File: src/rtl/axi_addr_decode_slice.sv
// Registered AXI address decoder slice.
// Maps an AW/AR address to a one-hot slave select or DECERR.
module axi_addr_decode_slice #(
  parameter int ADDR_WIDTH  = 32,
  parameter int ID_WIDTH    = 4,
  parameter int NUM_SLAVES  = 4,
  parameter int REGION_BITS = 12,
  parameter logic [ADDR_WIDTH-1:0] BASE_ADDR = '0,
  parameter int CNT_WIDTH   = 8
) (
  input  logic                  clk,
  input  logic                  rst,
  input  logic [ADDR_WIDTH-1:0] s_addr,
  input  logic [ID_WIDTH-1:0]   s_id,
  input  logic                  s_valid,
  output logic                  s_ready,
  output logic [ADDR_WIDTH-1:0] m_addr,
  output logic [ID_WIDTH-1:0]   m_id,
  output logic [NUM_SLAVES-1:0] m_sel,
  output logic                  m_decerr,
  output logic                  m_valid,
  input  logic                  m_ready,
  input  logic                  err_clr,
  output logic [CNT_WIDTH-1:0]  err_count
);

  localparam int XW = ADDR_WIDTH + 2;

  localparam logic [XW-1:0] SPAN =
    XW'(NUM_SLAVES) << REGION_BITS;
  localparam logic [XW-1:0] END_A =
    XW'(BASE_ADDR) + SPAN;
  localparam logic [XW-1:0] LIMIT =
    XW'(1) << ADDR_WIDTH;
  localparam logic [ADDR_WIDTH-1:0] BASE_AL =
    (BASE_ADDR >> REGION_BITS) << REGION_BITS;

  if (END_A > LIMIT) begin : g_bad_span
    $error("slave regions overrun the address space");
  end
  if (BASE_AL != BASE_ADDR) begin : g_bad_align
    $error("BASE_ADDR not aligned to region size");
  end
  if (NUM_SLAVES < 1 || NUM_SLAVES > 16) begin : g_bad_num
    $error("NUM_SLAVES must be 1..16");
  end

  logic                  w_borrow;
  logic [ADDR_WIDTH-1:0] w_off;
  logic [ADDR_WIDTH-1:0] w_idx;
  logic                  w_in_range;
  logic [NUM_SLAVES-1:0] w_sel;
  logic                  w_decerr;
  logic                  w_accept;

  logic                  r_valid;
  logic [ADDR_WIDTH-1:0] r_addr;
  logic [ID_WIDTH-1:0]   r_id;
  logic [NUM_SLAVES-1:0] r_sel;
  logic                  r_decerr;
  logic [CNT_WIDTH-1:0]  r_cnt;

  // Borrow out of the offset subtraction means below BASE_ADDR.
  assign {w_borrow, w_off} =
    {1'b0, s_addr} - {1'b0, BASE_ADDR};
  assign w_idx      = w_off >> REGION_BITS;
  assign w_in_range = !w_borrow &&
    (w_idx < ADDR_WIDTH'(NUM_SLAVES));
  assign w_decerr   = !w_in_range;

  // One-hot select from the region index.
  always_comb begin
    w_sel = '0;
    for (int i = 0; i < NUM_SLAVES; i++) begin
      w_sel[i] = w_in_range &&
        (w_idx == ADDR_WIDTH'(i));
    end
  end

  assign s_ready  = !rst && (!r_valid || m_ready);
  assign w_accept = s_valid && s_ready;

  // One-entry slice: load on accept, retire on m_ready.
  always_ff @(posedge clk) begin
    if (rst) begin
      r_valid  <= 1'b0;
      r_addr   <= '0;
      r_id     <= '0;
      r_sel    <= '0;
      r_decerr <= 1'b0;
    end else if (w_accept) begin
      r_valid  <= 1'b1;
      r_addr   <= s_addr;
      r_id     <= s_id;
      r_sel    <= w_sel;
      r_decerr <= w_decerr;
    end else if (m_ready) begin
      r_valid  <= 1'b0;
    end
  end

  // Saturating DECERR counter; clear wins over increment.
  always_ff @(posedge clk) begin
    if (rst || err_clr) begin
      r_cnt <= '0;
    end else if (w_accept && w_decerr &&
                 (r_cnt != '1)) begin
      r_cnt <= r_cnt + 1'b1;
    end
  end

  assign m_valid   = r_valid;
  assign m_addr    = r_addr;
  assign m_id      = r_id;
  assign m_sel     = r_sel;
  assign m_decerr  = r_decerr;
  assign err_count = r_cnt;

endmodule

File: config.mk
export PLATFORM = ihp-sg13g2
export DESIGN_NAME = axi_addr_decode_slice
export DESIGN_NICKNAME = d
export VERILOG_FILES = /design/src/rtl/axi_addr_decode_slice.sv
export SDC_FILE = /design/constraint.sdc
export NUM_CORES = 1
export LEC_CHECK = 0
export ABC_AREA = 1
export BUFFER_PORTS_ARGS = -buffer_cell sg13g2_buf_2
export CAP_MARGIN = 20
export CELL_PAD_IN_SITES_DETAIL_PLACEMENT = 2
export CELL_PAD_IN_SITES_GLOBAL_PLACEMENT = 2
export CORE_MARGIN = 17
export CORE_UTILIZATION = 31
export CTS_CLUSTER_DIAMETER = 50
export CTS_CLUSTER_SIZE = 4
export DETAILED_ROUTE_END_ITERATION = 10
export GPL_TIMING_DRIVEN = 0
export PLACE_DENSITY_LB_ADDON = 0.1
export SYNTH_ARGS = -nofsm -noshare
export SYNTH_HDL_FRONTEND = slang
export SYNTH_SLANG_ARGS = --single-unit
File: constraint.sdc
create_clock -name clk -period 1.25 [get_ports clk]
set_input_delay 0.125 -clock clk [delete_from_list [all_inputs] [get_ports clk]]
set_output_delay 0.125 -clock clk [all_outputs]
set_load 0.02 [all_outputs]
==> impl_metrics.env <==
export IMPL_die_w_um=151
export IMPL_io_pin_count=92
export IMPL_end_kind="flop"
export IMPL_root_buffer="buf_4"
export IMPL_grt_overflow_total=0
export IMPL_synth_seq_cells=50
export IMPL_antenna_left=0
export IMPL_cts_tree="built"
export IMPL_synth_distinct_cells=21
export IMPL_yosysSeqAreaShare_pct=58.0
export IMPL_firstDrtPassIters=4
export IMPL_setup_viol=0
export IMPL_wirelength_um=11200
export IMPL_cts_sinks=50
export IMPL_period_share_pct=91.4
export IMPL_syn2layout_area_growth_pct=37.5
export IMPL_die_area_um2=22700
export IMPL_hold_viol_final=0
export IMPL_crit_type="reg -> reg"
export IMPL_syn_avg_cell_area_um2=15.5
export IMPL_hold_path_startpoint="rst"
export IMPL_synth_most_common_cell="dfrbpq_1"
export IMPL_numPortBuffers=90
export IMPL_cts_buffers=9
export IMPL_tap_cell_count=0
export IMPL_p_leak_nw=475
export IMPL_core_area_um2=13200
export IMPL_grt_pass1_wl_um=17000
export IMPL_slew_headroom_pct=90.1
export IMPL_path_clk_slew_ns=0.06
export IMPL_worst_slack_ns=0.108
export IMPL_synthTopCellsByArea="dfrbpq_1 (58%), nand3_1 (11%), o21ai_1 (7.5%), inv_1 (6.3%), nand2_1 (4.1%)"
export IMPL_slew_viol_final=0
export IMPL_antennaDiodeCount=0
export IMPL_netlist_area_leader_share_pct=58.0
export IMPL_ys_warn_count=1
export IMPL_hold_class="in -> reg"
export IMPL_totalPowerFinal_mw=3.31
export IMPL_reg2reg_from="m_valid$_SDFFE_PP0P_"
export IMPL_start_util_pct=32.1
export IMPL_netlist_instances=272
export IMPL_hpwl_um=8940
export IMPL_grt_antenna_before_repair=0
export IMPL_start_kind="flop"
export IMPL_pre_cts_ws_ns=-0.438
export IMPL_layout_cells_non_filler=445
export IMPL_fin_crit_ns=1.14
export IMPL_cp_startpoint="m_valid$_SDFFE_PP0P_"
export IMPL_status="finished clean"
export IMPL_vias_per_cell=4.82
export IMPL_h_tree_depth=3
export IMPL_synth_commonest_cells="dfrbpq_1 (50), inv_1 (49), nand3_1 (49)"
export IMPL_setup_tns_final_ns=0
export IMPL_vdd_drop_max_mv=5.57
export IMPL_cap_violations=0
export IMPL_num_vias=2145
export IMPL_synth_top_area_cell="dfrbpq_1"
export IMPL_p_per_area_nw_per_um2=569
export IMPL_worstPathRequired_ns=1.35
export IMPL_drc_errors=0
export IMPL_ys_flop_type="dfrbpq_1"
export IMPL_grt_pass1_vias=2454
export IMPL_synth_area_um2=4230
export IMPL_rows=30
export IMPL_wl_per_cell_um=25.1
export IMPL_routabilityCongestion=0.492
export IMPL_worst_pin_slew_ns=0.248
export IMPL_nets=482
export IMPL_cts_path_max_buffers=2
export IMPL_crit_arrival_ns=1.25
export IMPL_clk_latency_ns=0.24
export IMPL_drv_fanout=0
export IMPL_die_h_um=151
export IMPL_post_place_cells=423
export IMPL_grt_max_degree=9
export IMPL_fmax_ghz=0.876
export IMPL_track_usage_pct=6.89
export IMPL_fin_skew_ns=0.00620
export IMPL_worstPathMaxFanout=8
export IMPL_final_layout_size_suffix_gt1_share_pct=28.3
export IMPL_drtIter0Drc=69
[registers in the layout (all words and copies together), names as in the netlist]
| signal | count |
|---|---|
| m_decerr | 1 |
| m_addr | 32 |
| m_sel | 4 |
| m_id | 4 |
| err_count | 8 |
| m_valid | 1 |
[through the flow]
step / cell area (um2) / util (%) / hold WS, ns
3_3_place_gp: 5400 / 41.0 / 0.282
4_1_cts: 5730 / 43.5 / 0.0193
2_1_floorplan: 4580 / - / 0.235
6_report: 5810 / 44.1 / 0.0341
5_1_grt: 5810 / 44.1 / 0.00330
3_5_place_dp: 5480 / 41.6 / 0.277
[placed cells by master (no fill, tap or decap)]
cell type,n
a21oi_1,12
and2_1,1
buf_1,15
buf_2,97
buf_4,14
buf_8,4
dfrbpq_1,48
dfrbpq_2,2
dlygate4sd3_1,1
inv_1,55
inv_2,1
inv_8,1
nand2_1,23
nand2_2,3
nand3_1,49
nand4_1,1
nor2_1,22
nor2_2,3
nor2b_1,3
nor3_1,3
nor3_2,1
o21ai_1,35
tiehi,50
xnor2_1,1
[power by group]
part	internal [mW]	switching [mW]
Clock	0.281	0.388
Combinational	0.143	0.210
Sequential	2.26	0.0277
[final timing paths]
kind	cells after the start	slack, ns	to
worst max-delay path	11	0.11	m_addr[21]$_SDFFE_PP0P_
worst min-delay path	2	0.03	m_addr[13]$_SDFFE_PP0P_
worst min register to register	2	0.30	m_addr[24]$_SDFFE_PP0P_
worst max register to register	11	0.11	m_addr[21]$_SDFFE_PP0P_
[critical path: stages (launching register included)]
cell      delay [ns]
dfrbpq_2        0.20
nand2_1         0.07
inv_1           0.05
nor2_2          0.04
nand2_2         0.05
buf_8           0.09
buf_8           0.08
buf_8           0.07
buf_2           0.09
buf_8           0.09
nand3_1         0.10
o21ai_1         0.07
[final cells by class]
cell class                      count  area (um2)
Timing Repair Buffer              109        1030
Sequential cell                    50        2450
Buffer                             13         142
Tie cell                           50         363
Clock inverter                      6        32.7
Multi-Input combinational cell    157        1370
Clock buffer                        9         131
Inverter                           51         292
Fill cell                         895        7360
[cells by family after synthesis]
logic type | after synthesis | share of synthesized area [%]
other cells | 1 | 0.172
buf+inv | 64 | 9.57
compound gates | 47 | 10.1
flops | 50 | 58.0
xor+xnor | 1 | 0.343
simple gates | 109 | 21.9
[layer usage]
layer   vias to the layer above  wire [um]  global-route usage [%]
Metal2                      934       6440                    18.1
Metal3                        6       4710                    10.3
Metal4                        0         30                       0
Metal5                        -          0                       0
Metal1                     1205          -                       -
[repair_timing]
item                                    4_1_cts  5_1_grt
pin swaps                                     2        2
resized for setup                            12        9
endpoints found under the hold margin         0        1
hold buffers                                  0        1
cloned                                        0        0
setup buffers                                 2        4
endpoints found under the setup margin       26       28
Power figures use the tool's default switching activity.
